$ cat src/rtl/ps2_key_tracker.sv
// rtl/ps2_key_tracker.sv - PS/2 E0/F0 sequence tracker with per-player held-key bitmaps
// Optional typematic repeat suppression: define PS2_REPEAT_FILTER_EN.
module ps2_key_tracker #(
    parameter int TIMEOUT_CYCLES = 100000
) (
    input  logic       clk,
    input  logic       rst,
    input  logic [7:0] rx_byte,
    input  logic       rx_valid,
    input  logic       rx_err,
    input  logic       clear_keys,
    output logic [4:0] p1keys,
    output logic [4:0] p2keys,
    output logic       key_event,
    output logic [8:0] event_code,
    output logic       event_break,
    output logic [7:0] debugLEDs,
    output logic       timeout_pulse
);

    localparam int WD_W = $clog2(TIMEOUT_CYCLES + 1);

    typedef enum logic [1:0] {
        S_IDLE,
        S_EXT,
        S_BRK,
        S_EXT_BRK
    } state_t;

    state_t          state_q, state_d;
    logic [WD_W-1:0] wd_q, wd_d;
    logic [4:0]      p1_q, p1_d;
    logic [4:0]      p2_q, p2_d;
    logic            ev_q, ev_d;
    logic [8:0]      code_q, code_d;
    logic            brk_q, brk_d;
    logic [7:0]      led_q, led_d;
    logic            to_q, to_d;

    logic       is_e0, is_f0, is_ignored;
    logic       map_ext;
    logic [4:0] p1_mask, p2_mask;
    logic       done, done_ext, done_brk;
    logic       emit;

    assign is_e0 = (rx_byte == 8'hE0);
    assign is_f0 = (rx_byte == 8'hF0);
    assign is_ignored = (rx_byte == 8'hE1) || (rx_byte == 8'hFA) || (rx_byte == 8'hAA) ||
                        (rx_byte == 8'hFE) || (rx_byte == 8'hEE) || (rx_byte == 8'h00) ||
                        (rx_byte == 8'hFF);
    assign map_ext = (state_q == S_EXT) || (state_q == S_EXT_BRK);

    // Key lookup only matches when the extended flag agrees exactly.
    always_comb begin
        p1_mask = '0;
        p2_mask = '0;
        if (map_ext) begin
            case (rx_byte)
                8'h75:   p1_mask = 5'b00001;
                8'h6B:   p1_mask = 5'b00010;
                8'h74:   p1_mask = 5'b00100;
                8'h72:   p1_mask = 5'b01000;
                default: ;
            endcase
        end else begin
            case (rx_byte)
                8'h29:   p1_mask = 5'b10000;
                8'h1D:   p2_mask = 5'b00001;
                8'h1C:   p2_mask = 5'b00010;
                8'h23:   p2_mask = 5'b00100;
                8'h1B:   p2_mask = 5'b01000;
                8'h0D:   p2_mask = 5'b10000;
                default: ;
            endcase
        end
    end

`ifdef PS2_REPEAT_FILTER_EN
    logic already_set;
    assign already_set = |((p1_q & p1_mask) | (p2_q & p2_mask));
    assign emit = done_brk || !already_set;
`else
    assign emit = 1'b1;
`endif

    always_comb begin
        state_d  = state_q;
        wd_d     = wd_q;
        p1_d     = p1_q;
        p2_d     = p2_q;
        ev_d     = 1'b0;
        code_d   = code_q;
        brk_d    = brk_q;
        led_d    = led_q;
        to_d     = 1'b0;
        done     = 1'b0;
        done_ext = 1'b0;
        done_brk = 1'b0;

        if (rx_err) begin
            state_d = S_IDLE;
            wd_d    = '0;
        end else if (rx_valid) begin
            led_d = rx_byte;
            wd_d  = '0;
            case (state_q)
                S_IDLE: begin
                    if (is_e0) begin
                        state_d = S_EXT;
                    end else if (is_f0) begin
                        state_d = S_BRK;
                    end else if (!is_ignored) begin
                        done = 1'b1;
                    end
                end
                S_EXT: begin
                    if (is_f0) begin
                        state_d = S_EXT_BRK;
                    end else if (!is_e0) begin
                        state_d  = S_IDLE;
                        done     = 1'b1;
                        done_ext = 1'b1;
                    end
                end
                S_BRK: begin
                    state_d  = S_IDLE;
                    done     = !(is_e0 || is_f0);
                    done_brk = 1'b1;
                end
                S_EXT_BRK: begin
                    state_d  = S_IDLE;
                    done     = !(is_e0 || is_f0);
                    done_ext = 1'b1;
                    done_brk = 1'b1;
                end
                default: state_d = S_IDLE;
            endcase
        end else if (state_q != S_IDLE) begin
            if (wd_q == WD_W'(TIMEOUT_CYCLES - 1)) begin
                state_d = S_IDLE;
                wd_d    = '0;
                to_d    = 1'b1;
            end else begin
                wd_d = wd_q + 1'b1;
            end
        end else begin
            wd_d = '0;
        end

        // A same-cycle clear overrides the completing key entirely.
        if (done && ((p1_mask | p2_mask) != 5'b0) && !clear_keys) begin
            if (done_brk) begin
                p1_d = p1_q & ~p1_mask;
                p2_d = p2_q & ~p2_mask;
            end else begin
                p1_d = p1_q | p1_mask;
                p2_d = p2_q | p2_mask;
            end
            if (emit) begin
                ev_d   = 1'b1;
                code_d = {done_ext, rx_byte};
                brk_d  = done_brk;
            end
        end

        if (clear_keys) begin
            p1_d = '0;
            p2_d = '0;
        end
    end

    always_ff @(posedge clk) begin
        if (rst) begin
            state_q <= S_IDLE;
            wd_q    <= '0;
            p1_q    <= '0;
            p2_q    <= '0;
            ev_q    <= 1'b0;
            code_q  <= '0;
            brk_q   <= 1'b0;
            led_q   <= '0;
            to_q    <= 1'b0;
        end else begin
            state_q <= state_d;
            wd_q    <= wd_d;
            p1_q    <= p1_d;
            p2_q    <= p2_d;
            ev_q    <= ev_d;
            code_q  <= code_d;
            brk_q   <= brk_d;
            led_q   <= led_d;
            to_q    <= to_d;
        end
    end

    assign p1keys        = p1_q;
    assign p2keys        = p2_q;
    assign key_event     = ev_q;
    assign event_code    = code_q;
    assign event_break   = brk_q;
    assign debugLEDs     = led_q;
    assign timeout_pulse = to_q;

endmodule

$ cat config.mk
export PLATFORM = asap7
export DESIGN_NAME = ps2_key_tracker
export DESIGN_NICKNAME = d
export VERILOG_FILES = /design/src/rtl/ps2_key_tracker.sv
export SDC_FILE = /design/constraint.sdc
export NUM_CORES = 1
export LEC_CHECK = 0
export ABC_AREA = 1
export BUFFER_PORTS_ARGS = -buffer_cell BUFx2_ASAP7_75t_R
export CORE_UTILIZATION = 40
export CORNER = WC
export CTS_BUF_LIST = BUFx8_ASAP7_75t_R
export CTS_CLUSTER_DIAMETER = 10
export DETAILED_ROUTE_END_ITERATION = 10
export PLACE_DENSITY_LB_ADDON = 0.15
export SYNTH_ARGS = -nofsm -noshare
export SYNTH_HDL_FRONTEND = slang
export SYNTH_SLANG_ARGS = --single-unit
$ cat constraint.sdc
# times in ps, capacitances in fF
create_clock -name clk -period 437 [get_ports clk]
set_input_delay 21.85 -clock clk [delete_from_list [all_inputs] [get_ports clk]]
set_output_delay 21.85 -clock clk [all_outputs]
set_load 0.5 [all_outputs]
# Word-level counts from Yosys, hierarchy flattened
# Cells that the tools add are included.
# op_classes
addsub	1
n_eq_ne	24
muxes	31
bitwise	9
n_reduce_logical	25
# ops
cell	count
$eq 8x8->1 const B	8
$eq 8x7->1 const B	4
$mux 5	5
$pmux 5 s5	1
$eq 8x5->1 const B	3
$add 17x1->17 const B	1
$eq 17x17->1 const B	1
$eq 8x6->1 const B	2
$pmux 4 s4	1
$or 5x5->5	3
$mux 1	14
$mux 2	7
$and 5x5->5	2
$not 5->5	2
$eq 8x4->1 const B	1
$logic_not 8->1	1
$logic_or 1x1->1	8
$ne 4x4->1 const B	2
$pmux 2 s3	1
$reduce_bool 2->1	3
$reduce_or 2->1	3
$reduce_bool 5->1	1
$reduce_or 5->1	1
$eq 2x2->1 const B	2
other kinds (10)	13
# totals
reg_bits	49
in_bits	13
out_inout_bits	30
elab_cells	99

# Logic depth before layout (Yosys ltp)
# Gate-level depths: netlist (run 1).
# depth
word_depth	16
ltp_mapped	12

# Worst setup path before layout (run 1)
# No wires, ideal clock.
# synth_timing
path_kind	flip-flop to flip-flop
from	register state_q[0]
to	register code_q[7] (netlist: event_code[7])
setup_time_ps	28.8
t_arrival_ps	398.7
setup_slack_ps	9.5
path_stages_with_launch	10
n_path_buf	2
synth_period_minus_slack_ps	427.5
path_cell_list	DFFHQNx1 > BUFx3 > NOR3x1 > NAND3x1 > NAND2x2 > NOR2x1 > NAND2x1 > OAI21x1 > BUFx6f > AND3x4
# synth_between
elab_chain_len	7
word_cells_on_any_way	15
cone_classes	eq/ne (3); mux (5); bitwise (1); reduce/logical (6)
# synth_lines
element	line	source
start, declared	30	state_t state_q, state_d;
start signal, assigned	184	state_q <= state_d;
$eq 2x2->1, or another cell as far along	51, 106	
$reduce_or 2->1 (no line) or $logic_or 1x1->1 (tied branches)	-	
$pmux 1 s3 or $mux 5 (tied branches)	106, 57	
$mux 1 or $or 5x5->5 (tied branches)	103, 151	
$mux 1 or $reduce_bool 5->1 (tied branches)	100, 151	
$logic_and 1x1->1 * (2 in series)	151	if (done && ((p1_mask | p2_mask) != 5'b0) && !clear_keys) begin
end signal, assigned	189	code_q <= code_d;
end, declared	35	logic [8:0] code_q, code_d;
# Mark *: on every way between the ends. The rest lies on a longest branch, timed or not.
# A chain may end at the register's enable or synchronous reset.

# Worst setup path in the final report (run 1)
# layout_timing
from	register state_q[0]
to	register p2_q[2] (netlist: p2keys[2])
# layout_between
elab_chain_len	7
word_cells_on_any_way	22
cone_classes	eq/ne (3); mux (9); bitwise (4); reduce/logical (6)
# layout_lines
element	line	source
$eq 2x2->1, or another cell as far along	51, 106	
$reduce_or 2->1 (no line) or $logic_or 1x1->1 (tied branches)	-	
$pmux 1 s3 or $mux 5 (tied branches)	106, 57	
$mux 1 or $or 5x5->5 (tied branches)	103, 151	
$mux 1 or $reduce_bool 5->1 (tied branches)	100, 151	
$logic_and 1x1->1 (2 in series)	151	
end signal, assigned	187	p2_q <= p2_d;
end, declared	33	logic [4:0] p2_q, p2_d;
# Several ways; a longest one is shown, not always the timed one.

==> results of run 1 <==
through the flow:
step / setup WS [ps] / hold slack, ps / util, % / instance area [um2]
after CTS: 1.374 / 0.6152 / 47.93 / 48.35
after floorplan: 9.495 / 38.99 / - / 41.44
after global placement: 7.750 / 76.05 / 46.65 / 47.06
after detailed placement: 6.088 / 75.75 / 46.65 / 47.06
final: 12.52 / 2.783 / 48.36 / 48.78
after global routing: -0.5421 / 1.743 / 48.36 / 48.78
logic make-up after synthesis:
logic type / count (synthesis)
AO/OA/AOI/OAI: 70
flip-flops: 49
AND/OR/NAND/NOR: 144
buffers and inverters: 91
sequential cells by signal (all words and copies together) (netlist names):
signal,flops
timeout_pulse,1
debugLEDs,8
state_q,2
p2keys,5
event_code,9
key_event,1
p1keys,5
event_break,1
wd_q,17
critical path, delay by kind of cell (launching register included):
kind	cells	cell delay [ps]
flops	1	121
compound gates	2	53
simple gates	6	130
buf+inv	2	92
cell usage after synthesis:
master,n
INVx1,75
DFFHQNx1,49
NOR2x1,37
NAND2x1,28
OA21x2,23
AND3x1,21
AOI21x1,19
OAI21x1,15
AO21x1,12
NAND3x1,12
AND4x1,9
NAND2x2,8
AND2x2,6
NOR2x2,6
INVx2,4
OR3x1,4
BUFx2,3
BUFx3,3
BUFx6f,3
NOR3x1,3
OR4x1,3
AND5x1,2
OR2x2,2
AND2x4,1
AND3x2,1
AND3x4,1
BUFx4f,1
BUFx5,1
INVx3,1
OA211x2,1
power breakdown:
part / internal, mW / leakage (nW) / switching (mW)
clock: 0.0382 / 22.3 / 0.0351
sequential: 0.106 / 125 / 0.000330
combinational: 0.00724 / 469 / 0.0111
total: 0.151 / 617 / 0.0465
path summary, 6_finish.rpt:
path | start | end | slack, ps | cells after the start
worst max-delay path | state_q[0] | p2keys[2] | 13 | 10
worst max register to register | state_q[0] | p2keys[2] | 13 | 10
worst min register to register | wd_q[15] | wd_q[15] | 78 | 1
worst min-delay path | rst | key_event | 3 | 2
cell type report:
cell class                      count  area [um2]  share of cell area (%)
Sequential cell                    49       14.30                   29.32
Multi-Input combinational cell    214       22.53                   46.17
Inverter                           80       3.587                   7.352
Clock buffer                        6       1.050                   2.152
Clock inverter                      2      0.1604                  0.3288
Timing Repair Buffer               64       5.001                   10.25
Tap cell                           74       2.158                   4.423
cell usage in the layout (no fill, tap or decap), drive strengths merged:
cell type	n
BUF	70
OR3	4
AND3	23
NAND3	12
NOR3	3
OR2	2
DFFHQN	49
AND2	7
OA21	23
NAND2	36
NOR2	43
AND4	9
OR4	3
OA211	1
AO21	12
OAI21	15
AOI21	19
INV	82
AND5	2
metal layers:
| layer | global-route usage [%] | wire length, um | vias to the layer above |
|---|---|---|---|
| M4 | 2.486 | 73 | 23 |
| M2 | 16.32 | 347 | 1508 |
| M7 | 0 | 0 | - |
| M3 | 10.99 | 317 | 117 |
| M1 | - | - | 1233 |
| M5 | 1.879 | 21 | 0 |
| M6 | 0 | 0 | 0 |
timing repair:
action                                 4_1_cts  5_1_grt
endpoints found under the hold margin        1        1
setup buffers                                0        2
hold buffers                                 1        1
gates resized for setup                      0        6
setup endpoints to repair                    0       26
==> flow_metrics.py, run 1 <==
metrics = {
    "status": {
        "status": "finished, final reports clean",
    },
    "cts": {
        "clkSinkCount": 49,
        "cts.clk_slew.worst_paths_ps": 27,
        "cts_made_buffers": 5,
        "clock_tree.root_cell": "BUFx8",
        "cts_tree": "done",
        "ctsLongestPathBuffers": 2,
        "htree_levels": 2,
        "insertion_delay_ps": 70,
    },
    "routing": {
        "drt_iter0_drc": 74,
        "dr.pass1.iters": 3,
        "ant_nets": 0,
        "viasPerCell": 5.892,
        "drc": 0,
        "routed_wirelength_um": 758,
        "post_drt_wl_per_cell_um": 1.550,
        "vias": 2881,
    },
    "final_layout": {
        "fin_cells": 489,
        "drive_gt1_share_pct": 31.08,
        "n_fill_cell": 561,
        "diodes": 0,
        "fin_nets": 427,
        "area_growth_pct": 17.74,
    },
    "grt": {
        "grt_max_degree": 16,
        "grt_pass1_vias": 2678,
        "overflow": 0,
        "grt_pass1_wl_um": 1243,
        "track_usage_pct": 6.422,
    },
    "timing": {
        "clock.fmax_mhz": 2356,
        "finalCritPeriodShare_pct": 97.14,
        "fin_skew_ps": 3.851,
        "slew_headroom_pct": 36.38,
        "finalSetupTns_ps": 0,
        "setup_violations": 0,
        "fin_crit_ps": 424.5,
        "hold_viol_final": 0,
        "worst_slew_pin_slew_ps": 203.6,
        "slew_violations": 0,
    },
    "logic_synthesis": {
        "synthSimpleGateAreaFrac_pct": 36.03,
        "yosysTopAreaCell": "DFFHQNx1",
        "ys_types": 30,
        "synth-seq-cells": 49,
        "ys_seq_area_share_pct": 34.48,
        "synth_fp_nets": 367,
        "yosys.area_share.adder_pct": 0,
        "yosys.area.top_type_share_pct": 34.48,
        "postSynthAreaPerCell_um2": 0.1171,
        "synth_xor_area_share_pct": 0,
        "synthesis.area_um2": 41.44,
        "synthTopCellsByArea": "DFFHQNx1, INVx1, NOR2x1",
        "yosys_warnings": 1,
        "synth_comb_area_leader": "simple AND/OR/NAND/NOR gates",
        "synth_compound_area_share_pct": 18.05,
        "synthCells": 354,
    },
    "floorplan": {
        "die-area_um2": 148.3,
        "dieWidth_um": 12.18,
        "initial_core_util_pct": 41.07,
        "coreArea_um2": 100.9,
        "io-pin-count": 43,
        "num_rows": 37,
        "die_y_um": 12.18,
    },
    "placement": {
        "place_hpwl_um": 616.3,
        "place_congestion": 0.5684,
        "portBuffers": 42,
        "dp_cells": 477,
    },
    "worst_hold_path": {
        "hold_class": "in -> reg",
    },
    "worst_setup_path": {
        "criticalPathCategory": "reg -> reg",
        "critPathArrivalTime_ps": 471,
        "cp-start-kind": "flop",
        "worstPathRequired_ps": 484,
        "crit_chain": "BUFx2 > NOR2x1 > AND2x2 > NAND2x1 > NAND2x1 > NOR2x1 > AOI21x1 > BUFx6f > NAND3x1 > AOI21x1",
        "critPathCaptureType": "flop",
        "crit_path_max_incr_delay_ps": 121,
        "crit_path_top_delay_cell": "DFFHQNx2",
        "critPathMaxFanout": 10,
    },
    "flow_run": {
        "max-cap-violations": 0,
    },
    "pwr": {
        "power_density_mw_per_mm2": 4069,
        "p_total_uw": 198.5,
        "p_leak_nw": 616.7,
        "ir_drop_uv": 2137,
    },
}
Power figures use the tool's default switching activity.
==> run 2: changes to the inputs <==
ABC_CLOCK_PERIOD_IN_PS = 437   (was default)
CTS_BUF_LIST = default   (was BUFx8_ASAP7_75t_R)
==> flow_metrics.py, run 2 (synthesized netlist as in run 1, its figures left out) <==
metrics = {
    "worst_setup_path": {
        "worstPathRequired_ps": 500,
        "cp_common_cell": "AOI21x1",
        "critPathMaxFanout": 10,
        "cp_top_family": "flip-flops",
        "cp-start-kind": "flop",
        "cp.depth": 9,
        "crit_path_max_incr_delay_ps": 130,
        "critPathCaptureType": "flop",
        "crit_chain": "BUFx3 > NOR3x2 > NAND2x1 > AOI21x1 > NOR3x1 > AOI21x1 > BUFx6f > NAND3x1 > AOI21x1",
        "critPathArrivalTime_ps": 502,
        "criticalPathCategory": "reg -> reg",
        "crit_path_top_delay_cell": "DFFHQNx2",
        "crit_buf_inv": 2,
        "ff2ff_path_depth": 9,
    },
    "timing": {
        "fin_skew_ps": 9.800,
        "hold_viol_final": 0,
        "worst_slew_pin_slew_ps": 204.0,
        "clock.fmax_mhz": 2277,
        "slew_headroom_pct": 36.26,
        "fin_ws_ps": -2.271,
        "rsz0062_at_grt": "yes",
        "slew_violations": 0,
        "setup_violations": 8,
        "finalCritPeriodShare_pct": 100.5,
        "fin_crit_ps": 439.3,
    },
    "final_layout": {
        "diodes": 0,
        "mostFrequentLayoutCell": "BUFx2",
        "area_growth_pct": 21.82,
        "fin_nets": 450,
        "final_cell_mix": "BUFx2, INVx1, DFFHQNx1, NOR2x1, NAND2x1",
        "fin_cells": 512,
        "largest_register": "wd_q",
        "final_cell_area_um2": 50.48,
        "drive_gt1_share_pct": 35.16,
        "largest_reg_flops": 17,
    },
    "grt": {
        "track_usage_pct": 6.530,
        "m2_usage_pct": 16.78,
        "grtUsagem3_pct": 11.26,
        "grt_pass1_vias": 2770,
        "grt_max_degree": 16,
        "busiest_layer": "M2",
        "overflow": 0,
        "grt_use_m4_pct": 2.352,
        "grt_pass1_wl_um": 1271,
    },
    "routing": {
        "drc": 0,
        "wl_m3_um": 334,
        "dr.pass1.iters": 3,
        "wl_m2_um": 364,
        "vias": 2945,
        "drt_iter0_drc": 56,
        "viasPerCell": 5.752,
        "routed_wirelength_um": 779,
        "post_drt_wl_per_cell_um": 1.521,
        "ant_nets": 0,
        "dr_wl_m4_um": 63,
    },
    "floorplan": {
        "die-area_um2": 148.3,
        "num_rows": 37,
        "dieWidth_um": 12.18,
        "die_y_um": 12.18,
        "io-pin-count": 43,
        "coreArea_um2": 100.9,
        "initial_core_util_pct": 41.07,
    },
    "cts": {
        "clock_tree.root_cell": "BUFx2",
        "ctsLongestPathBuffers": 2,
        "cts.clk_slew.worst_paths_ps": 69,
        "insertion_delay_ps": 87,
        "htree_levels": 2,
        "cts_made_buffers": 5,
        "cts_tree": "done",
        "clkSinkCount": 49,
    },
    "pwr": {
        "p_leak_nw": 640.2,
        "power_density_mw_per_mm2": 3810,
        "ir_drop_uv": 1722,
        "p_total_uw": 192.3,
    },
    "placement": {
        "portBuffers": 42,
        "place_congestion": 0.5684,
        "place_hpwl_um": 616.3,
        "dp_cells": 477,
        "dpl-instance-area_um2": 47.06,
    },
    "status": {
        "status": "finished, violations left",
        "violations": "negative setup slack",
    },
    "worst_hold_path": {
        "hold_class": "in -> reg",
        "hold_path_depth": 5,
    },
    "flow_run": {
        "max-cap-violations": 0,
    },
}
==> run 2: path summary, 6_finish.rpt <==
kind | start | endpoint | slack, ps
min reg2reg | event_code[6] | event_code[6] | 76
min | rx_err | state_q[1] | 5
max reg2reg | state_q[0] | p2keys[2] | -2
max | state_q[0] | p2keys[2] | -2
==> run 2: area by class of cell <==
cell class | instances | area [um2]
clock buffers | 7 | 0.9185
clock inverters | 1 | 0.07290
fillers | 568 | 50.40
inverters | 80 | 3.587
multi-input cells | 214 | 22.72
flip-flops and latches | 49 | 14.30
well taps | 74 | 2.158
repair buffers | 87 | 6.721
==> run 2: repair_timing <==
action | in CTS | in global routing
hold buffers | 18 | 3
endpoints found under the hold margin | 30 | 3
endpoints found under the setup margin | 13 | 31
setup buffers | 1 | 5
gates resized for setup | 2 | 6
pin swaps | 1 | 6
==> run 2: stage by stage <==
stage	setup slack (ps)	TNS (ps)	hold slack (ps)	util (%)
after global placement	7.750	0	76.05	46.65
final	-2.271	-9.774	5.466	50.04
after detailed placement	6.088	0	75.75	46.65
after global routing	-16.23	-153.7	1.597	50.04
after CTS	1.401	0	0.8146	49.04
after floorplan	9.495	0	38.99	-
==> run 2: worst reg2reg max path, delay by kind of cell (launching register included) <==
| kind | cells | stage delay (ps) |
|---|---|---|
| compound gates | 3 | 86 |
| buf+inv | 2 | 92 |
| flops | 1 | 130 |
| simple gates | 4 | 107 |
==> run 2: metal layers <==
layer | share of wire (%) | up-vias
M1 | - | 1278
M2 | 47 | 1540
M3 | 43 | 107
M4 | 8.1 | 20
M5 | 2.2 | 0
M6 | 0 | 0
M7 | 0 | -
==> run 2: power by group <==
group / internal [mW] / switching, mW / leakage (nW) / total (mW)
clock network: 0.0313 / 0.0341 / 17.6 / 0.0654
logic: 0.00889 / 0.0118 / 498 / 0.0212
registers: 0.105 / 0.000330 / 125 / 0.106
==> run 3: changes to the inputs <==
CTS_BUF_LIST = BUFx4_ASAP7_75t_R BUFx8_ASAP7_75t_R   (was default)
SETUP_SLACK_MARGIN = 30.0   (was default)
==> flow_metrics.py, run 3 (synthesized netlist as in run 1, its figures left out) <==
metrics = {
    "floorplan": {
        "coreArea_um2": 100.9,
        "initial_core_util_pct": 41.07,
        "die-area_um2": 148.3,
        "num_rows": 37,
        "dieWidth_um": 12.18,
        "die_y_um": 12.18,
        "io-pin-count": 43,
    },
    "placement": {
        "place_congestion": 0.5581,
        "place_hpwl_um": 603.8,
        "dpl-instance-area_um2": 47.05,
        "pre_cts_ws_ps": 17.01,
        "portBuffers": 42,
    },
    "routing": {
        "vias": 2928,
        "wl_m2_um": 364,
        "drc": 0,
        "dr.pass1.iters": 2,
        "routed_wirelength_um": 771,
        "post_drt_wl_per_cell_um": 1.530,
        "drt_iter0_drc": 56,
        "wl_m3_um": 333,
        "viasPerCell": 5.810,
        "dr_wl_m4_um": 54,
        "ant_nets": 0,
    },
    "worst_setup_path": {
        "r2r_slack_ps": 15,
        "critPathArrivalTime_ps": 486,
        "r2r-start": "state_q[0]",
        "cp-start-kind": "flop",
        "crit_start": "state_q[0]",
        "critPathMaxFanout": 7,
        "critPathCaptureType": "flop",
        "worstPathRequired_ps": 502,
        "ff2ff_path_depth": 10,
        "criticalPathCategory": "reg -> reg",
    },
    "timing": {
        "fin_crit_ps": 421.7,
        "slew_violations": 0,
        "setup_violations": 0,
        "hold_viol_final": 0,
        "timing.hold.ws_ps": 0.8777,
        "worst_slew_pin_slew_ps": 203.6,
        "rsz0062_at_grt": "yes",
        "slew_headroom_pct": 36.38,
        "finalCritPeriodShare_pct": 96.51,
        "fin_skew_ps": 5.605,
        "clock.fmax_mhz": 2371,
        "fin_ws_ps": 15.27,
    },
    "pwr": {
        "ir_drop_uv": 1297,
        "power_density_mw_per_mm2": 3643,
        "p_leak_nw": 635.2,
        "clkPwrFrac_pct": 30.6,
        "p_total_uw": 181.0,
        "internal_power_uw": 132.5,
        "pwr-share-seq_pct": 58.3,
        "p_sw_share_pct": 26.44,
        "combPwrFrac_pct": 11.1,
        "netSwitchingPower_uw": 47.85,
    },
    "grt": {
        "grt_max_degree": 17,
        "overflow": 0,
        "grt_pass1_wl_um": 1298,
        "track_usage_pct": 6.633,
        "grt_pass1_vias": 2828,
    },
    "cts": {
        "ctsLongestPathBuffers": 2,
        "cts_made_buffers": 5,
        "clkSinkCount": 49,
        "htree_levels": 2,
        "cts_tree": "done",
        "cts.clk_slew.worst_paths_ps": 45,
        "clock_tree.root_cell": "BUFx4",
        "insertion_delay_ps": 85,
    },
    "final_layout": {
        "drive_gt1_share_pct": 33.72,
        "n_fill_cell": 553,
        "diodes": 0,
        "largest_register": "wd_q",
        "mostFrequentLayoutCell": "INVx1",
        "largest_reg_flops": 17,
        "final_cell_area_um2": 49.67,
        "final_cell_mix": "INVx1, BUFx2, DFFHQNx1, NOR2x1, NAND2x1",
        "area_growth_pct": 19.88,
        "fin_nets": 442,
    },
    "flow_run": {
        "max-cap-violations": 0,
    },
    "worst_hold_path": {
        "hold_class": "in -> reg",
        "hold_path_depth": 3,
        "min-delay-start": "clear_keys",
    },
    "status": {
        "status": "finished, final reports clean",
    },
}
## run 3: power groups by stage
stage / sequential (mW) / combinational, mW / clock (mW)
after floorplan: 0.110 / 0.0134 / 0
after global placement: 0.110 / 0.0186 / 0
after detailed placement: 0.110 / 0.0186 / 0
after CTS: 0.106 / 0.0200 / 0.0570
after global routing: 0.106 / 0.0212 / 0.0600
final: 0.106 / 0.0200 / 0.0554
## run 3: final cells by class
cell class	count	area [um2]	share of cell area [%]
Sequential cell	49	14.29	28.76
Clock buffer	5	0.5103	1.027
Clock inverter	3	0.2624	0.5283
Multi-Input combinational cell	214	22.60	45.49
Tap cell	74	2.158	4.344
Inverter	80	3.616	7.279
Timing Repair Buffer	79	6.240	12.56
## run 3: layer usage
metal | track usage [%] | vias to the layer above | part of all wire (%)
M7 | 0 | - | 0
M6 | 0 | 0 | 0
M5 | 1.658 | 0 | 2.3
M4 | 2.326 | 23 | 7.0
M3 | 12.00 | 108 | 43
M2 | 16.57 | 1534 | 47
M1 | - | 1263 | -
## run 3: what timing repair did
action | CTS | global route
setup buffers | 6 | 3
hold buffers | 11 | 1
endpoints found under the hold margin | 20 | 1
cloned | 1 | 0
gates resized for setup | 4 | 3
setup endpoints to repair | 21 | 33
pin swaps | 1 | 2
## run 3: worst paths after layout
check             endpoint
max          event_code[6]
min              p2keys[1]
max reg2reg  event_code[6]
min reg2reg       wd_q[15]
## run 3: metrics by stage
stage | util, % | setup TNS, ps | std cells
after global routing | 49.24 | -1.423 | 504
after detailed placement | 46.64 | 0 | 474
after global placement | 46.64 | 0 | 474
after CTS | 48.85 | 0 | 500
final | 49.24 | 0 | 504
after floorplan | - | 0 | 354
## run 3: critical path, stage by stage (launching register included)
cell      delay [ps]
DFFHQNx1          93
BUFx6f            41
NAND2x2           29
NOR2x2            32
NAND2x1           35
AND2x4            35
NAND2x1           14
OAI21x1           29
BUFx6f            39
OAI21x1           24
AOI21x1           26
